`src/rtl/cache_arb_pkg.sv`:
```
// Shared types for the I/D cache line-memory arbiter.
package cache_arb_pkg;
   typedef enum logic [1:0] {
      IDLE   = 2'd0,
      I_BUSY = 2'd1,
      D_BUSY = 2'd2
   } arb_state_e;

   typedef enum logic {
      GRANT_I = 1'b0,
      GRANT_D = 1'b1
   } grant_e;
endpackage

```
`src/rtl/cache_arbiter.sv`:
```
// Arbitrates I-cache fills and D-cache fills/write-backs onto one line memory.
// One transaction at a time, round-robin on ties, one idle cycle after each completion.
module cache_arbiter
   import cache_arb_pkg::*;
#(
   parameter int LINE_W = 256,
   parameter int ADDR_W = 32
) (
   input  logic              clk,
   input  logic              rst_n,
   input  logic              i_pmem_read,
   input  logic [ADDR_W-1:0] i_pmem_address,
   output logic [LINE_W-1:0] i_pmem_rdata,
   output logic              i_pmem_resp,
   input  logic              d_pmem_read,
   input  logic              d_pmem_write,
   input  logic [ADDR_W-1:0] d_pmem_address,
   input  logic [LINE_W-1:0] d_pmem_wdata,
   output logic [LINE_W-1:0] d_pmem_rdata,
   output logic              d_pmem_resp,
   output logic              pmem_read,
   output logic              pmem_write,
   output logic [ADDR_W-1:0] pmem_address,
   output logic [LINE_W-1:0] pmem_wdata,
   input  logic [LINE_W-1:0] pmem_rdata,
   input  logic              pmem_resp
);

   arb_state_e        r_state;
   grant_e            r_last_grant;
   logic              r_read;
   logic              r_write;
   logic [ADDR_W-1:0] r_addr;
   logic [LINE_W-1:0] r_wdata;
   logic              w_d_req;
   logic              w_grant_i;

   assign w_d_req   = d_pmem_read | d_pmem_write;
   // On a tie, the side that did not win last time goes first.
   assign w_grant_i = i_pmem_read & (~w_d_req | (r_last_grant == GRANT_D));

   always_ff @(posedge clk or negedge rst_n) begin
      if (!rst_n) begin
         r_state      <= IDLE;
         r_last_grant <= GRANT_I;
         r_read       <= 1'b0;
         r_write      <= 1'b0;
         r_addr       <= '0;
         r_wdata      <= '0;
      end else begin
         case (r_state)
            IDLE: begin
               if (w_grant_i) begin
                  r_state      <= I_BUSY;
                  r_last_grant <= GRANT_I;
                  r_read       <= 1'b1;
                  r_write      <= 1'b0;
                  r_addr       <= i_pmem_address;
               end else if (w_d_req) begin
                  // Read+write together resolves to the write-back.
                  r_state      <= D_BUSY;
                  r_last_grant <= GRANT_D;
                  r_read       <= ~d_pmem_write;
                  r_write      <= d_pmem_write;
                  r_addr       <= d_pmem_address;
                  r_wdata      <= d_pmem_wdata;
               end
            end
            I_BUSY, D_BUSY: begin
               if (pmem_resp) begin
                  r_state <= IDLE;
                  r_read  <= 1'b0;
                  r_write <= 1'b0;
               end
            end
            default: r_state <= IDLE;
         endcase
      end
   end

   assign pmem_read    = r_read;
   assign pmem_write   = r_write;
   assign pmem_address = r_addr;
   assign pmem_wdata   = r_wdata;

   assign i_pmem_resp  = (r_state == I_BUSY) & pmem_resp;
   assign d_pmem_resp  = (r_state == D_BUSY) & pmem_resp;
   assign i_pmem_rdata = pmem_rdata;
   assign d_pmem_rdata = pmem_rdata;

endmodule

```
`config.mk`:
```
export PLATFORM = ihp-sg13g2
export DESIGN_NAME = cache_arbiter
export DESIGN_NICKNAME = d
export VERILOG_FILES = /design/src/rtl/cache_arb_pkg.sv /design/src/rtl/cache_arbiter.sv
export SDC_FILE = /design/constraint.sdc
export NUM_CORES = 1
export LEC_CHECK = 0
export BUFFER_PORTS_ARGS = -buffer_cell sg13g2_buf_2
export CAP_MARGIN = 10
export CORE_AREA = 18 18 449 452
export CTS_CLUSTER_DIAMETER = 80
export DETAILED_ROUTE_END_ITERATION = 8
export DIE_AREA = 0 0 467 470
export PLACE_DENSITY = 0.44
export RECOVER_POWER = 50
export SETUP_SLACK_MARGIN = 0.4
export SLEW_MARGIN = 10
export SYNTH_ARGS = -nofsm -noshare
export SYNTH_HDL_FRONTEND = slang
export SYNTH_SLANG_ARGS = --single-unit
```
`constraint.sdc`:
```
create_clock -name clk -period 1.3 [get_ports clk]
set_clock_uncertainty 0.1 [all_clocks]
set_input_delay 0.195 -clock clk [delete_from_list [all_inputs] [get_ports clk]]
set_output_delay 0.195 -clock clk [all_outputs]
set_load 0.05 [all_outputs]
```
==> results of run 1 <==
[cell families (layout without fill, tap and decap cells)]
logic type,after synthesis,count (layout)
DFF,293,293
and+or+nand+nor,15,15
AOI/OAI and AO/OA,6,6
buffers and inverters,550,1130
muxes,321,321
[layout by cell type, fill, tap and decap left out, types with 2 or more instances in the layout]
cell type	count
nor2_2	2
buf_4	3
o21ai_1	4
nor2b_2	2
buf_16	103
buf_8	96
dlygate4sd3_1	246
mux2_1	321
buf_1	118
nand3_1	2
inv_1	2
dfrbpq_1	224
nand2_1	3
dfrbpq_2	69
buf_2	559
inv_4	3
[sequential cells by signal (all words and copies together), names as in the netlist]
signal	flops
pmem_write	1
r_last_grant	1
r_state	2
pmem_address	32
pmem_wdata	256
pmem_read	1
[metrics by stage]
stage | TNS (ns) | cells | cell area [µm²] | hold slack, ns | setup slack [ns]
2_1_floorplan | 0 | 1185 | 25600 | 0.150 | 0.245
3_3_place_gp | -8.50 | 1373 | 28000 | 0.187 | -0.118
3_5_place_dp | -9.55 | 1377 | 28000 | 0.184 | -0.145
4_1_cts | 0 | 1701 | 35600 | 0.00105 | 0.0491
5_1_grt | 0 | 1765 | 37500 | 0.000681 | 0.00721
6_report | 0 | 1765 | 37500 | 0.0506 | 0.0917
[worst min path at each step]
stage | from | end | slack [ns] | cells after the start
floorplan | r_state[1] | r_state[0] | 0.15 | 1
global placement | pmem_write | pmem_write | 0.19 | 2
detailed placement | pmem_write | pmem_write | 0.18 | 2
CTS | d_pmem_wdata[18] | pmem_wdata[18] | 0.001 | 2
global route | d_pmem_wdata[16] | pmem_wdata[16] | 0.0007 | 2
finish | d_pmem_wdata[31] | pmem_wdata[31] | 0.05 | 2
[area by class of cell]
| cell class | count | share of cell area [%] |
|---|---|---|
| Clock inverter | 4 | 0.102 |
| Sequential cell | 293 | 38.6 |
| Inverter | 1 | 0.0145 |
| Timing Repair Buffer | 1063 | 37.8 |
| Clock buffer | 62 | 7.39 |
| Multi-Input combinational cell | 342 | 16.1 |
[what timing repair did]
item                                   in CTS  in global routing
setup buffers                              17                 59
endpoints found under the hold margin     242                  5
gates cloned                                0                  0
hold buffers                              241                  5
setup endpoints to repair                 582                592
gates resized for setup                    67                228
pin swaps                                   5                  0
[report_power, final]
part           internal (mW)  switching (mW)  total, mW
clock                   6.83            3.11       9.95
sequential              18.7            1.97       20.7
combinational           11.4            12.6       24.0
total                   37.0            17.7       54.7
[cell usage after synthesis (all sizes together)]
| master | n |
|---|---|
| a21o | 1 |
| a22oi | 1 |
| and2 | 2 |
| and3 | 1 |
| buf | 549 |
| dfrbpq | 293 |
| inv | 1 |
| mux2 | 321 |
| nand2 | 3 |
| nand2b | 1 |
| nand3 | 2 |
| nor2 | 3 |
| nor2b | 2 |
| o21ai | 4 |
| or2 | 1 |
[worst reg2reg max path: cells and delay by family, from the launching register on]
kind          cells  stage delay [ns]
flops             1             0.19
buf+inv           4             0.38
simple gates      2             0.27
mux               1             0.15
[routing by layer]
layer   GRT usage [%]  part of all wire (%)  vias to the layer above
Metal5           2.73                   8.7                        -
Metal4           1.03                   3.5                      245
Metal2           14.6                    39                     5606
Metal3           14.7                    49                      430
Metal1              -                     -                     4823
==> impl_metrics.json, run 1 <==
{
  "grt_usage_pct": 8.33,
  "die_area_um2": 219000,
  "hold_class": "in -> reg",
  "netlist_area_um2": 25500,
  "required_ns": 1.36,
  "synth_cells": 1185,
  "timing.fmax_ghz": 0.828,
  "tapCellCount": 0,
  "portBuffers": 617,
  "max_stage_delay_ns": 0.20,
  "routed_wl_um": 149000,
  "die_h_um": 470,
  "syn-num-nets": 1767,
  "powerDensity_nw_per_um2": 1460,
  "start_kind": "flop",
  "worst-path-buf-inv": 4,
  "synth_simple_gate_area_share_pct": 0.520,
  "start_util_pct": 13.7,
  "critPathCaptureType": "flop",
  "cts_buffers": 50,
  "areaGrowthSynthToFinish_pct": 47.0,
  "r2r_end": "pmem_wdata[12]",
  "rows": 114,
  "dp_hpwl_um": 129000,
  "grt_pass1_wl_um": 178000,
  "drc": 0,
  "critPathKind": "reg -> reg",
  "synth_comb_area_leader": "multiplexers",
  "hold_viol": 0,
  "cts_sinks": 293,
  "vias_per_cell": 6.29,
  "clockBufferDepth": 3,
  "r2r_setup_slack_ns": 0.09,
  "synthMuxAreaShare_pct": 22.8,
  "yosysWarnings": 1,
  "antenna_left": 0,
  "syn_area_per_cell_um2": 21.5,
  "synth_compound_area_share_pct": 0.235,
  "final-max-slew-violation-count": 0,
  "cp_top_family": "buffers and inverters",
  "slew_headroom_pct": 83.5,
  "path_depth": 7,
  "post_synth_xor_area_fraction_pct": 0,
  "cts_tree": "done",
  "drv_fanout": 0,
  "vias": 11100,
  "antennaDiodeCount": 0,
  "io_pins": 1386,
  "metal4_length_um": 5200,
  "synth_top_cell_by_area": "dfrbpq_1",
  "wirelength_metal2_um": 58600,
  "crit_start": "r_state[0]",
  "maxCapViolCount": 0,
  "run_status": "finished clean",
  "nFillCells": 12800,
  "final_util_pct": 20.2,
  "fin_nets": 2333,
  "first_iter_violations": 486,
  "wl_metal3_um": 72500,
  "dr.pass1.iters": 6,
  "core-area_um2": 186000,
  "critPathCapture": "pmem_wdata[12]",
  "synth.distinct_cells": 19,
  "final.min_clock_period_ns": 1.21,
  "crit_arrival_ns": 1.27,
  "clock_latency_ns": 0.28,
  "rsz0062_at_grt": "true",
  "critical_path.max_fanout": 8,
  "ir_worst_vdd_mv": 10.9,
  "cellLeakagePower_nw": 9670,
  "drive_gt1_share_pct": 47.5,
  "grt_pass1_vias": 11900,
  "crit_chain": "nor2_2, and3_2, buf_8, buf_2, buf_8, buf_16, mux2_1",
  "overflow": 0,
  "finalPower_mw": 54.7,
  "gp_congestion": 0.622,
  "grt_max_degree": 9,
  "fin_crit_sh_pct": 92.9,
  "setup_viol": 0,
  "slowest_stage": "and3_2",
  "crit_path_frequent_cell": "buf_8",
  "synth-seq-cells": 293,
  "synth_area_leaders": "dfrbpq_1 (56%), mux2_1 (23%), buf_1 (15%)",
  "avgRoutedWirePerCell_um": 84.6,
  "register_area_um2": 14500,
  "htree_levels": 3,
  "antenna_found_initial": 0,
  "synth.top_cell.area_share_pct": 56.3,
  "cts_root_buf": "buf_16",
  "seq_area_frac_synth_pct": 56.3,
  "worst_pin_slew_ns": 0.413,
  "r2r_start": "r_state[0]",
  "die_w_um": 467,
  "rr_worst_depth": 7,
  "multi_input_area_um2": 6030,
  "clk_pin_slew_ns": 0.02
}
No activity file was read; power rests on OpenSTA's default activity.
==> run 2, diff against run 1 <==
- BUFFER_PORTS_ARGS: -buffer_cell sg13g2_buf_2 -> -buffer_cell sg13g2_buf_1
==> impl_metrics.json, run 2 (synthesized netlist as in run 1, its figures left out) <==
{
  "critical_path.max_fanout": 8,
  "rr_worst_depth": 7,
  "layout_commonest_cell": "buf_1",
  "powerDensity_nw_per_um2": 1480,
  "crit_chain": "nor2_2, and3_2, buf_8, buf_16, buf_16, buf_8, mux2_1",
  "worst_pin_slew_ns": 0.317,
  "run_status": "complete, but fails checks",
  "overflow": 0,
  "vias": 11100,
  "wl_metal3_um": 71800,
  "vias_per_cell": 6.50,
  "setup_viol": 0,
  "cts_root_buf": "buf_16",
  "die_w_um": 467,
  "cts_tree": "done",
  "metal4_length_um": 5220,
  "final-max-slew-violation-count": 0,
  "clock_latency_ns": 0.29,
  "hold_viol": 0,
  "finalPower_mw": 50.5,
  "clockBufferDepth": 3,
  "start_kind": "flop",
  "avgRoutedWirePerCell_um": 86.4,
  "rows": 114,
  "first_iter_violations": 551,
  "antennaDiodeCount": 0,
  "fin_crit_sh_pct": 93.2,
  "dp_slack_ns": -0.264,
  "max_stage_delay_ns": 0.19,
  "whs_ns": 0.0283,
  "critPathCaptureType": "flop",
  "slowest_stage": "dfrbpq_2",
  "grt_usage_pct": 8.26,
  "antenna_found_initial": 0,
  "areaGrowthSynthToFinish_pct": 33.8,
  "htree_levels": 3,
  "gp_congestion": 0.621,
  "timing.fmax_ghz": 0.825,
  "worst-path-buf-inv": 4,
  "dp_hpwl_um": 128000,
  "ir_worst_vdd_mv": 13.0,
  "portBuffers": 617,
  "routed_wl_um": 147000,
  "drc": 2,
  "io_pins": 1386,
  "start_util_pct": 13.7,
  "cp_top_family": "buffers and inverters",
  "rsz0062_at_grt": "true",
  "routed.top_layer": "Metal5",
  "critPathKind": "reg -> reg",
  "clk_pin_slew_ns": 0.02,
  "drive_gt1_share_pct": 9.51,
  "grt_max_degree": 9,
  "wirelength_metal2_um": 56900,
  "cts_sinks": 293,
  "holdPathStages": 2,
  "slew_headroom_pct": 87.4,
  "fin_area_um2": 34100,
  "place_area_um2": 26800,
  "cts_buffers": 50,
  "required_ns": 1.36,
  "fin_nets": 2271,
  "cellLeakagePower_nw": 9780,
  "core-area_um2": 186000,
  "hold_class": "in -> reg",
  "final_util_pct": 18.4,
  "die_h_um": 470,
  "largest_reg_flops": 256,
  "tapCellCount": 0,
  "grt_pass1_wl_um": 177000,
  "failed_checks": "design-rule violations",
  "path_depth": 7,
  "antenna_left": 0,
  "die_area_um2": 219000,
  "final.min_clock_period_ns": 1.21,
  "drv_fanout": 0,
  "dr.pass1.iters": 9,
  "fin_ws_ns": 0.0883,
  "final_cell_mix": "buf_1 (691), mux2_1 (321), dfrbpq_1 (284)",
  "nFillCells": 13000,
  "crit_arrival_ns": 1.28,
  "maxCapViolCount": 0,
  "grt_pass1_vias": 12000
}
[run 2: cell types whose count changed in the layout (fill, tap and decap cells not counted)]
cell,before,now
buf_1,118,691
buf_2,559,13
dfrbpq_1,224,284
dfrbpq_2,69,9
buf_8,96,37
buf_16,103,83
dlygate4sd3_1,246,228
buf_4,3,13
inv_4,3,0
inv_2,0,1
[run 2: report_power, final]
part	switching (mW)	internal [mW]
combinational	12.1	7.99
sequential	1.76	18.6
clock	3.09	6.97
total	16.9	33.5
[run 2: metal layers]
metal   up-vias  global-route usage (%)
Metal1     4697                       -
Metal2     5611                    14.5
Metal3      455                    14.5
Metal4      306                    1.09
Metal5        -                    2.73
[run 2: path summary, 6_finish.rpt]
kind	start	to	slack, ns
max	r_state[0]	pmem_wdata[173]	0.09
min	d_pmem_wdata[177]	pmem_wdata[177]	0.03
max reg2reg	r_state[0]	pmem_wdata[173]	0.09
min reg2reg	pmem_write	pmem_write	0.19
max in group asynchronous	rst_n	pmem_wdata[243]	0.18
min in group asynchronous	rst_n	pmem_wdata[228]	0.38
[run 2: worst register-to-register path, delay by kind of cell (launching register included)]
kind          cells  stage delay (ns)
simple gates      2             0.25
flops             1             0.19
mux               1             0.15
buf+inv           4             0.38
[run 2: final cells by class]
type,instances,area [µm²],share of cell area (%)
Clock inverter,2,12.7,0.0372
Timing Repair Buffer,1001,10800,31.8
Clock buffer,64,2840,8.32
Multi-Input combinational cell,342,6030,17.7
Inverter,1,5.44,0.0160
Sequential cell,293,14400,42.1
[run 2: timing repair]
action	in CTS	in global routing
hold endpoints to repair	226	3
endpoints found under the setup margin	590	599
pin swaps	3	3
setup buffers	11	8
hold buffers	225	3
gates resized for setup	59	35
[run 2: metrics by stage]
step	TNS [ns]	std cells
5_1_grt	0	1703
3_5_place_dp	-14.33	1390
6_report	0	1703
4_1_cts	0	1692
3_3_place_gp	-7.74	1387
2_1_floorplan	0	1185
==> run 3, diff against run 2 <==
- CELL_PAD_IN_SITES_DETAIL_PLACEMENT: default -> 1
- CELL_PAD_IN_SITES_GLOBAL_PLACEMENT: default -> 1
- CORE_AREA: 18 18 449 452 -> 18 18 460 463
- DIE_AREA: 0 0 467 470 -> 0 0 478 481
- PLACE_DENSITY: 0.44 -> 0.51
==> impl_metrics.json, run 3 (synthesized netlist as in run 1, its figures left out) <==
{
  "dr.pass1.iters": 4,
  "fin_nets": 2405,
  "cellLeakagePower_nw": 10100,
  "nFillCells": 13900,
  "areaGrowthSynthToFinish_pct": 54.4,
  "hold_viol": 0,
  "cts_tree": "done",
  "worstHoldStart": "d_pmem_wdata[16]",
  "finalPower_mw": 58.5,
  "crit_arrival_ns": 1.32,
  "dpl.cell_count": 1382,
  "final.min_clock_period_ns": 1.24,
  "hold_class": "in -> reg",
  "drv_fanout": 0,
  "layout_commonest_cell": "buf_1",
  "fin_tns_setup_ns": 0,
  "die_h_um": 481,
  "die_w_um": 478,
  "dp_hpwl_um": 89800,
  "place_area_um2": 26600,
  "timing.fmax_ghz": 0.805,
  "cts_root_buf": "buf_16",
  "portBuffers": 617,
  "gp_congestion": 0.617,
  "final-max-slew-violation-count": 0,
  "antennaDiodeCount": 0,
  "run_status": "finished clean",
  "critPathKind": "reg -> reg",
  "slew_headroom_pct": 87.7,
  "overflow": 0,
  "clock_latency_ns": 0.29,
  "die_area_um2": 230000,
  "worst_pin_slew_ns": 0.307,
  "setup_viol": 0,
  "fin_cells": 1841,
  "cts_sinks": 293,
  "crit_start": "r_state[0]",
  "start_kind": "flop",
  "largest_reg_flops": 256,
  "critical_path.max_fanout": 8,
  "vias_per_cell": 5.82,
  "avgRoutedWirePerCell_um": 59.5,
  "ir_worst_vdd_mv": 18.0,
  "routed_wl_um": 109000,
  "core-area_um2": 195000,
  "fin_crit_sh_pct": 95.6,
  "antenna_left": 0,
  "io_pins": 1386,
  "vias": 10700,
  "critPathCaptureType": "flop",
  "grt_pass1_vias": 12200,
  "antenna_found_initial": 9,
  "start_util_pct": 13.1,
  "r2r_start": "r_state[0]",
  "grt_usage_pct": 5.75,
  "final_cell_mix": "buf_1 (607), mux2_1 (321), dlygate4sd3_1 (261)",
  "powerDensity_nw_per_um2": 1490,
  "rows": 117,
  "clockBufferDepth": 3,
  "drive_gt1_share_pct": 27.0,
  "grt_pass1_wl_um": 137000,
  "fin_area_um2": 39400,
  "clk_pin_slew_ns": 0.03,
  "htree_levels": 3,
  "first_iter_violations": 445,
  "cts_buffers": 54,
  "final_util_pct": 20.2,
  "tapCellCount": 0,
  "drc": 0,
  "maxCapViolCount": 0,
  "grt_max_degree": 9,
  "required_ns": 1.38,
  "rsz0062_at_grt": "true"
}
==> run 3: changes by cell type in the layout (fill, tap and decap cells not counted) <==
cell           previous run  this run
buf_8                    37       190
dfrbpq_1                284       135
dfrbpq_2                  9       158
buf_1                   691       607
buf_16                   83       116
dlygate4sd3_1           228       261
buf_4                    13         2
buf_2                    13        19
inv_1                     2         5
inv_2                     1         4
inv_4                     0         2
==> run 3: path summary, 6_finish.rpt <==
check / to / slack, ns / depth (start not counted)
worst max-delay path: pmem_wdata[166] / 0.06 / 7
worst min-delay path: pmem_wdata[16] / 0.05 / 2
worst max register to register: pmem_wdata[166] / 0.06 / 7
worst min register to register: pmem_wdata[250] / 0.21 / 1
max in group asynchronous: pmem_wdata[153] / 0.07 / 5
min in group asynchronous: pmem_wdata[180] / 0.26 / 2
==> run 3: where the power goes <==
group          internal [mW]  switching, mW
clock                   7.01           3.25
combinational           13.8           13.2
sequential              19.0           2.32
total                   39.8           18.7
==> run 3: worst max-delay path: stages, from the launching register on <==
cell	delay, ns
dfrbpq_2	0.19
nor2_2	0.07
and3_2	0.22
buf_16	0.12
buf_16	0.08
buf_16	0.08
buf_16	0.08
mux2_1	0.16
==> run 3: layout make-up <==
type / count / area (µm²) / share of cell area [%]
timing repair buffer: 1131 / 15800 / 40.1
sequential: 293 / 14600 / 37.2
clock buffer: 64 / 2840 / 7.21
multi-input combinational: 342 / 6030 / 15.3
inverter: 1 / 5.44 / 0.0138
clock inverter: 10 / 72.6 / 0.184
==> run 3: through the flow <==
step	setup WS [ns]	hold slack, ns
2_1_floorplan	0.245	0.150
3_3_place_gp	-0.0968	0.159
3_5_place_dp	-0.349	0.179
4_1_cts	0.0331	0.0000280
5_1_grt	-0.0131	0.000438
6_report	0.0571	0.0479
==> run 3: per-layer routing <==
layer | global-route usage (%) | up-vias | wire length (µm)
Metal5 | 0.880 | - | 4710
Metal4 | 0.784 | 91 | 3710
Metal3 | 9.78 | 363 | 50400
Metal2 | 11.7 | 5280 | 50700
Metal1 | - | 4985 | -
==> run 3: repair_timing <==
item	4_1_cts	5_1_grt
resized for setup	269	527
pin swaps	3	1
hold buffers	261	0
setup buffers	34	90
setup endpoints to repair	591	593
hold endpoints to repair	255	0
